**config.mk**
```make
export PLATFORM = asap7
export DESIGN_NAME = lbm_step_sequencer_flat
export DESIGN_NICKNAME = d
export VERILOG_FILES = /design/src/rtl/lbm_step_sequencer_pkg.sv /design/src/rtl/lbm_step_sequencer_if.sv /design/src/rtl/lbm_seq_delay_line.sv /design/src/rtl/lbm_step_sequencer.sv /design/src/flat_wrapper.sv
export SDC_FILE = /design/constraint.sdc
export NUM_CORES = 1
export LEC_CHECK = 0
export BUFFER_PORTS_ARGS = -buffer_cell BUFx2_ASAP7_75t_R
export CAP_MARGIN = 20
export CELL_PAD_IN_SITES_DETAIL_PLACEMENT = 0
export CELL_PAD_IN_SITES_GLOBAL_PLACEMENT = 1
export CORE_AREA = 2.5 2.5 16.6 16.8
export CORNER = WC
export CTS_BUF_LIST = BUFx8_ASAP7_75t_R
export CTS_CLUSTER_SIZE = 8
export DETAILED_ROUTE_END_ITERATION = 16
export DIE_AREA = 0 0 19.1 19.3
export GPL_TIMING_DRIVEN = 0
export PLACE_DENSITY = 0.89
export REMOVE_ABC_BUFFERS = 1
export SYNTH_ARGS = -nofsm -noshare
export SYNTH_HDL_FRONTEND = slang
export SYNTH_SLANG_ARGS = --single-unit
```
**constraint.sdc**
```tcl
# times in ps, capacitances in fF
create_clock -name clk -period 730 [get_ports clk]
set_input_delay 182.5 -clock clk [delete_from_list [all_inputs] [get_ports clk]]
set_output_delay 182.5 -clock clk [all_outputs]
set_load 1 [all_outputs]
```
**src/rtl/lbm_step_sequencer_pkg.sv**
```systemverilog
// Shared definitions for the LBM step sequencer: phase and FSM state
// encodings, default geometry, and small state-decode helpers.
package lbm_step_sequencer_pkg;

    localparam int DEF_ADDR_W    = 12;
    localparam int DEF_NUM_WORDS = 2500;
    localparam int DEF_PIPE_LAT  = 4;
    localparam int DEF_STEP_W    = 32;

    typedef enum logic [1:0] {
        PHASE_IDLE    = 2'd0,
        PHASE_COLLIDE = 2'd1,
        PHASE_STREAM  = 2'd2
    } phase_e;

    typedef enum logic [2:0] {
        ST_IDLE    = 3'd0,
        ST_C_ISSUE = 3'd1,
        ST_C_DRAIN = 3'd2,
        ST_S_ISSUE = 3'd3,
        ST_S_DRAIN = 3'd4,
        ST_SWAP    = 3'd5,
        ST_FIN     = 3'd6
    } seq_state_e;

    // Phase reported to the RAM muxing; the swap cycle still belongs to STREAM.
    function automatic phase_e state_phase(input seq_state_e st);
        phase_e ph;
        case (st)
            ST_C_ISSUE, ST_C_DRAIN:         ph = PHASE_COLLIDE;
            ST_S_ISSUE, ST_S_DRAIN, ST_SWAP: ph = PHASE_STREAM;
            default:                        ph = PHASE_IDLE;
        endcase
        return ph;
    endfunction

    // A run is in progress in every state except IDLE and the FIN pulse.
    function automatic logic state_busy(input seq_state_e st);
        logic b;
        case (st)
            ST_IDLE, ST_FIN: b = 1'b0;
            default:         b = 1'b1;
        endcase
        return b;
    endfunction

endpackage

```
**src/rtl/lbm_step_sequencer_if.sv**
```systemverilog
// Host/core-facing bundle of the step sequencer. The master modport is the
// sequencer itself; the slave modport is whatever drives start/abort and the
// core readiness and consumes the addresses and status.
interface lbm_step_sequencer_if
    import lbm_step_sequencer_pkg::*;
#(
    parameter int ADDR_W = DEF_ADDR_W,
    parameter int STEP_W = DEF_STEP_W
) ();

    logic              start;
    logic              abort;
    logic [STEP_W-1:0] step_target;
    logic              core_ready;
    logic [ADDR_W-1:0] rd_addr;
    logic              rd_valid;
    logic [ADDR_W-1:0] wr_addr;
    logic              wr_en;
    logic [1:0]        phase;
    logic              bank_sel;
    logic              busy;
    logic              done;
    logic [STEP_W-1:0] steps_done;

    modport master (
        input  start, abort, step_target, core_ready,
        output rd_addr, rd_valid, wr_addr, wr_en, phase, bank_sel, busy, done, steps_done
    );

    modport slave (
        output start, abort, step_target, core_ready,
        input  rd_addr, rd_valid, wr_addr, wr_en, phase, bank_sel, busy, done, steps_done
    );

endinterface

```
**src/rtl/lbm_seq_delay_line.sv**
```systemverilog
// Fixed-latency shift line for {valid, data}. Advances every cycle, so a
// bubble on the input reappears as an invalid slot DEPTH cycles later.
// flush drops every in-flight entry on the next edge.
module lbm_seq_delay_line #(
    parameter int WIDTH = 12,
    parameter int DEPTH = 4
) (
    input  logic             clk,
    input  logic             rst,
    input  logic             flush,
    input  logic             in_valid,
    input  logic [WIDTH-1:0] in_data,
    output logic             tail_valid,
    output logic [WIDTH-1:0] tail_data,
    output logic             pending
);

    logic [DEPTH-1:0] valid_r;
    logic [WIDTH-1:0] data_r [DEPTH];

    // Shift register stages; reset and flush clear both valid and data.
    always_ff @(posedge clk or negedge rst) begin
        if (!rst) begin
            valid_r <= {DEPTH{1'b0}};
            for (int i = 0; i < DEPTH; i++) begin
                data_r[i] <= {WIDTH{1'b0}};
            end
        end else if (flush) begin
            valid_r <= {DEPTH{1'b0}};
            for (int i = 0; i < DEPTH; i++) begin
                data_r[i] <= {WIDTH{1'b0}};
            end
        end else begin
            valid_r[0] <= in_valid;
            data_r[0]  <= in_data;
            for (int i = 1; i < DEPTH; i++) begin
                valid_r[i] <= valid_r[i-1];
                data_r[i]  <= data_r[i-1];
            end
        end
    end

    assign tail_valid = valid_r[DEPTH-1];
    assign tail_data  = data_r[DEPTH-1];
    assign pending    = |valid_r;

endmodule

```
**src/rtl/lbm_step_sequencer.sv**
```systemverilog
// Whole-timestep sequencer for the 18-RAM LBM datapath. Each step is a
// COLLIDE sweep, a STREAM sweep and a ping-pong bank swap. One read address
// is issued per accepted cycle; the matching write address/strobe comes out
// of a fixed-latency delay line. The FSM waits for that line to empty before
// changing phase so no write of one phase lands in the next.
module lbm_step_sequencer
    import lbm_step_sequencer_pkg::*;
#(
    parameter int ADDR_W    = DEF_ADDR_W,
    parameter int NUM_WORDS = DEF_NUM_WORDS,
    parameter int PIPE_LAT  = DEF_PIPE_LAT,
    parameter int STEP_W    = DEF_STEP_W
) (
    input  logic                 clk,
    input  logic                 rst,
    lbm_step_sequencer_if.master bus
);

    localparam logic [ADDR_W-1:0] LAST_IDX = ADDR_W'(NUM_WORDS - 32'd1);
    localparam logic [ADDR_W-1:0] IDX_ZERO = {ADDR_W{1'b0}};
    localparam logic [ADDR_W-1:0] IDX_ONE  = {{(ADDR_W-1){1'b0}}, 1'b1};
    localparam logic [STEP_W-1:0] STEP_ZERO = {STEP_W{1'b0}};
    localparam logic [STEP_W-1:0] STEP_ONE  = {{(STEP_W-1){1'b0}}, 1'b1};

    seq_state_e        state_r;
    seq_state_e        state_step_s;
    seq_state_e        state_nx_s;
    logic [ADDR_W-1:0] idx_r;
    logic [ADDR_W-1:0] idx_nx_s;
    logic [STEP_W-1:0] target_r;
    logic [STEP_W-1:0] steps_done_r;
    logic              bank_sel_r;
    logic              busy_r;
    logic              done_r;
    phase_e            phase_r;

    logic              issue_s;
    logic              last_s;
    logic              abort_s;
    logic              start_acc_s;
    logic              swap_s;
    logic              dl_pending_s;
    logic              dl_valid_s;
    logic [ADDR_W-1:0] dl_addr_s;

    // A read goes out only in an issue state and only when the core takes it.
    assign issue_s     = ((state_r == ST_C_ISSUE) || (state_r == ST_S_ISSUE)) && bus.core_ready;
    assign last_s      = (idx_r == LAST_IDX);
    // abort only matters while a run is in progress; in IDLE it also masks start.
    assign abort_s     = bus.abort && state_busy(state_r);
    assign start_acc_s = (state_r == ST_IDLE) && bus.start && !bus.abort;
    assign swap_s      = (state_r == ST_S_DRAIN) && (state_nx_s == ST_SWAP);

    // Next-state and word-index logic; abort overrides every transition.
    always_comb begin
        state_step_s = state_r;
        idx_nx_s     = idx_r;
        case (state_r)
            ST_IDLE: begin
                if (start_acc_s) begin
                    state_step_s = (bus.step_target == STEP_ZERO) ? ST_FIN : ST_C_ISSUE;
                end else begin
                    state_step_s = ST_IDLE;
                end
            end
            ST_C_ISSUE: begin
                if (issue_s && last_s) begin
                    state_step_s = ST_C_DRAIN;
                end else begin
                    state_step_s = ST_C_ISSUE;
                end
            end
            ST_C_DRAIN: begin
                if (!dl_pending_s) begin
                    state_step_s = ST_S_ISSUE;
                end else begin
                    state_step_s = ST_C_DRAIN;
                end
            end
            ST_S_ISSUE: begin
                if (issue_s && last_s) begin
                    state_step_s = ST_S_DRAIN;
                end else begin
                    state_step_s = ST_S_ISSUE;
                end
            end
            ST_S_DRAIN: begin
                if (!dl_pending_s) begin
                    state_step_s = ST_SWAP;
                end else begin
                    state_step_s = ST_S_DRAIN;
                end
            end
            ST_SWAP: begin
                if (steps_done_r == target_r) begin
                    state_step_s = ST_FIN;
                end else begin
                    state_step_s = ST_C_ISSUE;
                end
            end
            ST_FIN:  state_step_s = ST_IDLE;
            default: state_step_s = ST_IDLE;
        endcase

        if (abort_s) begin
            state_nx_s = ST_IDLE;
            idx_nx_s   = IDX_ZERO;
        end else if (issue_s) begin
            state_nx_s = state_step_s;
            idx_nx_s   = last_s ? IDX_ZERO : (idx_r + IDX_ONE);
        end else begin
            state_nx_s = state_step_s;
            idx_nx_s   = idx_r;
        end
    end

    // FSM state and word index registers.
    always_ff @(posedge clk or negedge rst) begin
        if (!rst) begin
            state_r <= ST_IDLE;
            idx_r   <= IDX_ZERO;
        end else begin
            state_r <= state_nx_s;
            idx_r   <= idx_nx_s;
        end
    end

    // Run bookkeeping and registered status outputs decoded from the next state.
    always_ff @(posedge clk or negedge rst) begin
        if (!rst) begin
            target_r     <= STEP_ZERO;
            steps_done_r <= STEP_ZERO;
            bank_sel_r   <= 1'b0;
            phase_r      <= PHASE_IDLE;
            busy_r       <= 1'b0;
            done_r       <= 1'b0;
        end else begin
            if (start_acc_s) begin
                target_r     <= bus.step_target;
                steps_done_r <= STEP_ZERO;
            end else if (swap_s) begin
                steps_done_r <= steps_done_r + STEP_ONE;
            end else begin
                steps_done_r <= steps_done_r;
            end
            if (swap_s) begin
                bank_sel_r <= ~bank_sel_r;
            end else begin
                bank_sel_r <= bank_sel_r;
            end
            phase_r <= state_phase(state_nx_s);
            busy_r  <= state_busy(state_nx_s);
            done_r  <= (state_nx_s == ST_FIN);
        end
    end

    lbm_seq_delay_line #(
        .WIDTH (ADDR_W),
        .DEPTH (PIPE_LAT)
    ) u_delay (
        .clk        (clk),
        .rst        (rst),
        .flush      (abort_s),
        .in_valid   (issue_s),
        .in_data    (idx_r),
        .tail_valid (dl_valid_s),
        .tail_data  (dl_addr_s),
        .pending    (dl_pending_s)
    );

    assign bus.rd_addr    = idx_r;
    assign bus.rd_valid   = issue_s;
    assign bus.wr_addr    = dl_addr_s;
    assign bus.wr_en      = dl_valid_s;
    assign bus.phase      = phase_r;
    assign bus.bank_sel   = bank_sel_r;
    assign bus.busy       = busy_r;
    assign bus.done       = done_r;
    assign bus.steps_done = steps_done_r;

endmodule

```
**src/flat_wrapper.sv**
```systemverilog
// flat-port wrapper written by rule: the top's interface ports become plain ports
module lbm_step_sequencer_flat import lbm_step_sequencer_pkg::*;
#(
    parameter int ADDR_W    = DEF_ADDR_W,
    parameter int NUM_WORDS = DEF_NUM_WORDS,
    parameter int PIPE_LAT  = DEF_PIPE_LAT,
    parameter int STEP_W    = DEF_STEP_W
)
  (clk, rst, bus_start, bus_abort, bus_step_target, bus_core_ready, bus_rd_addr, bus_rd_valid, bus_wr_addr, bus_wr_en, bus_phase, bus_bank_sel, bus_busy, bus_done, bus_steps_done);
  lbm_step_sequencer_if #(.ADDR_W(ADDR_W), .STEP_W(STEP_W)) bus_i ();
  input  logic clk;
  input  logic rst;
  input wire logic [$bits(bus_i.start)-1:0] bus_start;
  input wire logic [$bits(bus_i.abort)-1:0] bus_abort;
  input wire logic [$bits(bus_i.step_target)-1:0] bus_step_target;
  input wire logic [$bits(bus_i.core_ready)-1:0] bus_core_ready;
  output wire logic [$bits(bus_i.rd_addr)-1:0] bus_rd_addr;
  output wire logic [$bits(bus_i.rd_valid)-1:0] bus_rd_valid;
  output wire logic [$bits(bus_i.wr_addr)-1:0] bus_wr_addr;
  output wire logic [$bits(bus_i.wr_en)-1:0] bus_wr_en;
  output wire logic [$bits(bus_i.phase)-1:0] bus_phase;
  output wire logic [$bits(bus_i.bank_sel)-1:0] bus_bank_sel;
  output wire logic [$bits(bus_i.busy)-1:0] bus_busy;
  output wire logic [$bits(bus_i.done)-1:0] bus_done;
  output wire logic [$bits(bus_i.steps_done)-1:0] bus_steps_done;
  assign bus_i.start = bus_start;
  assign bus_i.abort = bus_abort;
  assign bus_i.step_target = bus_step_target;
  assign bus_i.core_ready = bus_core_ready;
  assign bus_rd_addr = bus_i.rd_addr;
  assign bus_rd_valid = bus_i.rd_valid;
  assign bus_wr_addr = bus_i.wr_addr;
  assign bus_wr_en = bus_i.wr_en;
  assign bus_phase = bus_i.phase;
  assign bus_bank_sel = bus_i.bank_sel;
  assign bus_busy = bus_i.busy;
  assign bus_done = bus_i.done;
  assign bus_steps_done = bus_i.steps_done;
  lbm_step_sequencer #(.ADDR_W(ADDR_W), .NUM_WORDS(NUM_WORDS), .PIPE_LAT(PIPE_LAT), .STEP_W(STEP_W)) u_core (.clk(clk), .rst(rst), .bus(bus_i));
endmodule
```
==> impl_metrics.yaml, run 1 <==
setup_path:
  endpoint_kind: "flop"
  cp_max_fo: 7
  worstPathCellList: "OR4x1 > OR3x1 > OR5x1 > OR4x1 > OR2x2 > OR3x1 > XNOR2x2 > AND2x2"
  cpPeakStageDelay_ps: 119
  crit_arrival_ps: 773
  crit_slowest_cell: "DFFASRHQNx1"
  rrSetupSlack_ps: 15
  start_kind: "flop"
  critPathTopFamily: "simple AND/OR/NAND/NOR gates"
  worst-setup-path-type: "reg2reg"
  crit_required_ps: 788
  path_buf_inv: 0
routing:
  final_antenna_net_count: 0
  wire_per_inst_um: 1.926
  drc_errors: 0
  first_pass_iters: 3
  vias_per_cell: 6.197
  wl_mm: 1.849
  drt_iter0_drc: 171
  vias: 5949
final_layout:
  nFillCells: 1096
  nNetsFinal: 880
  n_antenna_cell: 0
  multi_input_area_sq_um: 37.69
  utilization: 0.5898
  area_growth_syn_to_layout_pct: 21.93
  final_cells: 960
  drive_gt1_frac: 0.2967
  final_cell_mix: "136 x DFFASRHQNx1, 136 x TIEHIx1, 103 x BUFx2, 78 x NOR2x1, 74 x INVx1"
  seqCellArea_sq_um: 51.55
clock_network:
  cts_made_buffers: 17
  cts_buffer_depth: 2
  clock-sinks: 136
  clk_pin_slew_ps: 23
  root_buffer: "BUFx8"
  clock_latency_ps: 89
  htreeDepth: 4
  cts_tree: "done"
sta:
  setup_viol: 0
  rsz0062_at_grt: "no"
  finClkSkew_ps: 6.181
  min_period_ps: 714.8
  slew_viol_final: 0
  fin_crit_sh: 0.9792
  fmax_mhz: 1399
  worst_slew_pin_slew_ps: 237.1
  hold_viol_final: 0
  slew_headroom: 0.2592
floorplanning:
  initial_core_util: 0.4837
  die_w_um: 19.10
  io_pins: 100
  die_h_um: 19.30
  core_sq_um: 197.1
  die-area_sq_um: 368.6
  rows: 52
placement:
  io_buffers: 99
  place_hpwl_mm: 1.432
  gp_congestion: 0.5613
  dp.cells: 921
power_and_ir_drop:
  p_per_area_nw_per_um2: 4067
  p_leak_nw: 1214
  total_power_mw: 0.4729
  vdd_drop_max_uv: 1429
worst_hold_path:
  min_path_type: "reg2reg"
synthesis:
  yosys.area_share.simple: 0.2309
  synthCells: 612
  synth_comb_area_leader: "simple AND/OR/NAND/NOR gates"
  synthXorXnorAreaFrac: 0.08609
  avgSynthCellArea_sq_um: 0.1558
  netlist_area_sq_um: 95.35
  synth-compound-area-share: 0.07691
  synth-adder-area-share: 0
  ys_ff_latch: 136
  synth_cell_types: 31
  synth_seq_area_share: 0.5407
  synth_warnings: 1
global_routing:
  gr-usage-all-layers: 0.06133
  grt_pass1_vias: 5466
  grt-ovfl-total: 0
  grt_start_max_net_pins: 51
  grt_pass1_wl_mm: 2.856
run_status:
  status: "finished, final reports clean"
flow_run:
  maxCapViolations: 0
-- worst reg2reg max path, delay by kind of cell (launching register included) --
| family | cells | stage delay (ps) |
|---|---|---|
| XOR/XNOR | 1 | 46 |
| AND/OR/NAND/NOR | 7 | 519 |
| flip-flops | 1 | 119 |
-- synth_stat cells --
cell type	instances	area (sq um)
DFFASRHQNx1	136	51.55
NOR2x1	78	6.823
INVx1	72	3.149
XNOR2x2	48	7.698
AO21x1	40	3.499
BUFx2	39	2.843
AND2x2	32	2.799
OR4x1	27	2.756
OR3x1	24	2.100
AND3x1	21	1.837
NAND2x1	18	1.575
OAI21x1	14	1.633
OR2x2	14	1.225
AND4x1	12	1.225
OR5x1	8	0.9331
AOI21x1	7	0.8165
OA21x2	4	0.4082
AND3x2	2	0.2041
AND5x1	2	0.2333
OA211x2	2	0.2333
XNOR2x1	2	0.3499
AOI211x1	1	0.1750
AOI221x1	1	0.2041
BUFx6f	1	0.1458
INVx2	1	0.05832
NAND2x2	1	0.1458
NAND3x1	1	0.1604
OA31x2	1	0.2187
OAI22x1	1	0.1458
TIEHIx1	1	0.04374
XOR2x2	1	0.1604
-- power breakdown --
group          internal, mW  switching (mW)
Clock                0.0707          0.0649
Combinational        0.0797          0.0636
Sequential            0.166          0.0263
Total                 0.317           0.155
-- sequential cells by signal, summed over array words and instances (netlist names) --
| signal | flops |
|---|---|
| u_core.u_delay.data_r | 36 |
| u_core.bus.steps_done | 32 |
| u_core.target_r | 32 |
| u_core.bus.rd_addr | 12 |
| u_core.u_delay.tail_data | 12 |
| u_core.u_delay.valid_r | 4 |
| u_core.state_r | 3 |
| u_core.bus.phase | 2 |
| u_core.bus.bank_sel | 1 |
| u_core.bus.busy | 1 |
| u_core.bus.done | 1 |
-- repair_timing --
| item | 4_1_cts | 5_1_grt |
|---|---|---|
| setup buffers | 0 | 5 |
| setup endpoints to repair | 1 | 9 |
| gates resized for setup | 0 | 1 |
| hold buffers | 0 | 0 |
| pin swaps | 1 | 1 |
-- layer usage --
metal	GRT usage	vias up	wire, um
M7	0	-	0
M6	0	0	0
M4	0.02746	76	194
M5	0.03485	0	140
M1	-	2290	-
M3	0.1115	291	832
M2	0.1300	3292	681
-- final timing paths --
check,startpoint,to,cells past startpoint
min in group asynchronous,rst,u_core.u_delay.tail_data[3],1
max,u_core.bus.steps_done[0],u_core.bus.steps_done[27],8
max reg2reg,u_core.bus.steps_done[0],u_core.bus.steps_done[27],8
max in group asynchronous,rst,u_core.target_r[4],2
min,u_core.u_delay.data_r[20],u_core.u_delay.tail_data[8],1
min reg2reg,u_core.u_delay.data_r[20],u_core.u_delay.tail_data[8],1
-- cell families after synthesis --
kind of cell / count (synthesis)
AND/OR/NAND/NOR: 240
AO/OA/AOI/OAI: 71
buffers and inverters: 113
XOR/XNOR: 51
flip-flops: 136
other: 1
-- metrics by stage --
stage	setup slack (ps)	hold WS (ps)	instance area (sq um)	TNS, ps
after floorplan	-222.7	76.97	98.27	-6094
after global placement	-368.3	76.96	108.5	-11383
after detailed placement	-85.18	76.29	111.3	-932.6
after CTS	2.615	71.97	115.5	0
after global routing	0.4308	73.03	116.3	0
final	15.18	71.43	116.3	0
-- area by class of cell --
class                      instances  area share
tap                              104     0.02608
clock inverter                    14    0.008779
tie                              136     0.05117
inverter                          73     0.02759
sequential                       136      0.4434
timing repair buffer             117     0.09167
multi-input combinational        362      0.3242
clock buffer                      18     0.02709
Power figures use the tool's default switching activity.
==> run 2: changes to the inputs <==
- CORE_AREA: 2.5 2.5 16.6 16.8 -> 1 1 16.7 13.8
- DIE_AREA: 0 0 19.1 19.3 -> 0 0 17.7 14.8
==> impl_metrics.yaml, run 2 (synthesized netlist as in run 1, its figures left out) <==
global_routing:
  grt_util_m4: 0.02868
  grt_pass1_vias: 5459
  gr-usage-all-layers: 0.08369
  grt-ovfl-total: 0
  grt_pass1_wl_mm: 2.760
  grt-busiest-layer: "M2"
  m2_usage: 0.2061
  grt_start_max_net_pins: 54
  grtUsagem3: 0.1500
floorplanning:
  rows: 47
  initial_core_util: 0.4798
  io_pins: 100
  die_w_um: 17.70
  die-area_sq_um: 262.0
  die_h_um: 14.80
  core_sq_um: 198.7
setup_path:
  r2r-start: "u_core.bus.steps_done[2]"
  crit_required_ps: 788
  rrSetupSlack_ps: 14
  endpoint_kind: "flop"
  startpoint: "u_core.bus.steps_done[2]"
  r2r-end: "u_core.bus.steps_done[29]"
  crit_arrival_ps: 774
  worst-setup-path-type: "reg2reg"
  cp_max_fo: 7
  start_kind: "flop"
  rr_worst_depth: 8
  worstSetupEndpoint: "u_core.bus.steps_done[29]"
final_layout:
  drive_gt1_frac: 0.2974
  nFillCells: 1029
  final_cells: 948
  largest_register: "u_core.u_delay.data_r"
  largest_reg_flops: 36
  n_antenna_cell: 0
  multi_input_area_sq_um: 37.59
  nNetsFinal: 878
  final_cell_mix: "136 x DFFASRHQNx1, 136 x TIEHIx1, 101 x BUFx2, 78 x NOR2x1, 73 x INVx1"
  area_growth_syn_to_layout_pct: 22.13
  seqCellArea_sq_um: 51.55
flow_run:
  maxCapViolations: 0
routing:
  m4_length_um: 176
  wire_per_inst_um: 1.838
  vias_per_cell: 6.378
  dr_wl_m3_um: 799
  drc_errors: 0
  wirelength_m2_um: 700
  final_antenna_net_count: 0
  drt_iter0_drc: 195
  wl_mm: 1.742
  first_pass_iters: 4
  vias: 6046
placement:
  io_buffers: 99
  place_hpwl_mm: 1.303
  gp_congestion: 0.5439
  dp.cells: 913
clock_network:
  cts_buffer_depth: 2
  cts_made_buffers: 17
  cts_tree: "done"
  clock-sinks: 136
  clock_latency_ps: 92
  htreeDepth: 4
  ctsHoldBuffers: 0
  clk_pin_slew_ps: 25
  root_buffer: "BUFx8"
sta:
  slew_viol_final: 0
  finalSetupTns_ps: 0
  hold_viol_final: 0
  min_period_ps: 715.8
  slew_headroom: 0.2670
  rsz0062_at_grt: "no"
  finClkSkew_ps: 7.852
  setup_viol: 0
  worst_slew_pin_slew_ps: 234.6
  fmax_mhz: 1397
  fin_crit_sh: 0.9806
power_and_ir_drop:
  p_per_area_nw_per_um2: 4109
  vdd_drop_max_uv: 1582
  p_leak_nw: 1213
worst_hold_path:
  min_path_cells: 1
  min_path_type: "reg2reg"
run_status:
  status: "finished, final reports clean"
==> run 2: critical path: stages, from the launching register on <==
cell	delay [ps]
DFFASRHQNx1	116
OR4x1	94
OR3x2	82
OR5x1	102
OR4x2	99
OR2x2	56
OR2x2	57
OR3x1	52
AOI21x1	19
==> run 2: repair_timing <==
| action | 4_1_cts | 5_1_grt |
|---|---|---|
| gates resized for setup | 0 | 2 |
| setup endpoints to repair | 2 | 8 |
| pin swaps | 0 | 1 |
| setup buffers | 1 | 2 |
==> run 2: layout make-up <==
type / count / area share
multi-input cells: 362 / 0.3228
clock inverters: 14 / 0.01553
tie cells: 136 / 0.05108
inverters: 73 / 0.02754
flip-flops and latches: 136 / 0.4427
repair buffers: 115 / 0.08977
clock buffers: 18 / 0.02704
well taps: 94 / 0.02354
==> run 2: power by group <==
part | total (mW) | internal, mW | leakage (nW) | switching (mW)
Sequential | 0.194 | 0.166 | 266 | 0.0271
Clock | 0.141 | 0.0724 | 77.8 | 0.0689
Combinational | 0.143 | 0.0796 | 870 | 0.0629
Total | 0.478 | 0.318 | 1210 | 0.159
==> run 2: metal layers <==
layer,part of all wire,vias to the layer above
M7,0,-
M6,0,0
M5,0.038,0
M4,0.10,75
M3,0.46,345
M2,0.40,3341
M1,-,2285
==> run 2: through the flow <==
stage	power [mW]	setup slack, ps	hold slack, ps	area [sq um]	utilization
finish	0.4784	14.16	71.04	116.5	0.5860
detailed placement	0.3385	-75.34	76.02	111.2	0.5598
floorplan	0.3017	-222.7	76.97	98.27	-
global route	0.4954	3.303	72.51	116.5	0.5860
CTS	0.4800	5.619	71.84	116.3	0.5851
global placement	0.3290	-378.1	76.98	108.2	0.5446
==> run 2: how the worst min path moves through the flow <==
stage	startpoint	endpoint
finish	u_core.u_delay.data_r[24]	u_core.u_delay.data_r[12]
global route	u_core.u_delay.data_r[40]	u_core.u_delay.data_r[28]
CTS	u_core.u_delay.data_r[35]	u_core.u_delay.data_r[23]
detailed placement	u_core.u_delay.data_r[13]	u_core.u_delay.tail_data[1]
global placement	u_core.u_delay.data_r[37]	u_core.u_delay.data_r[25]
floorplan	u_core.u_delay.data_r[24]	u_core.u_delay.data_r[12]
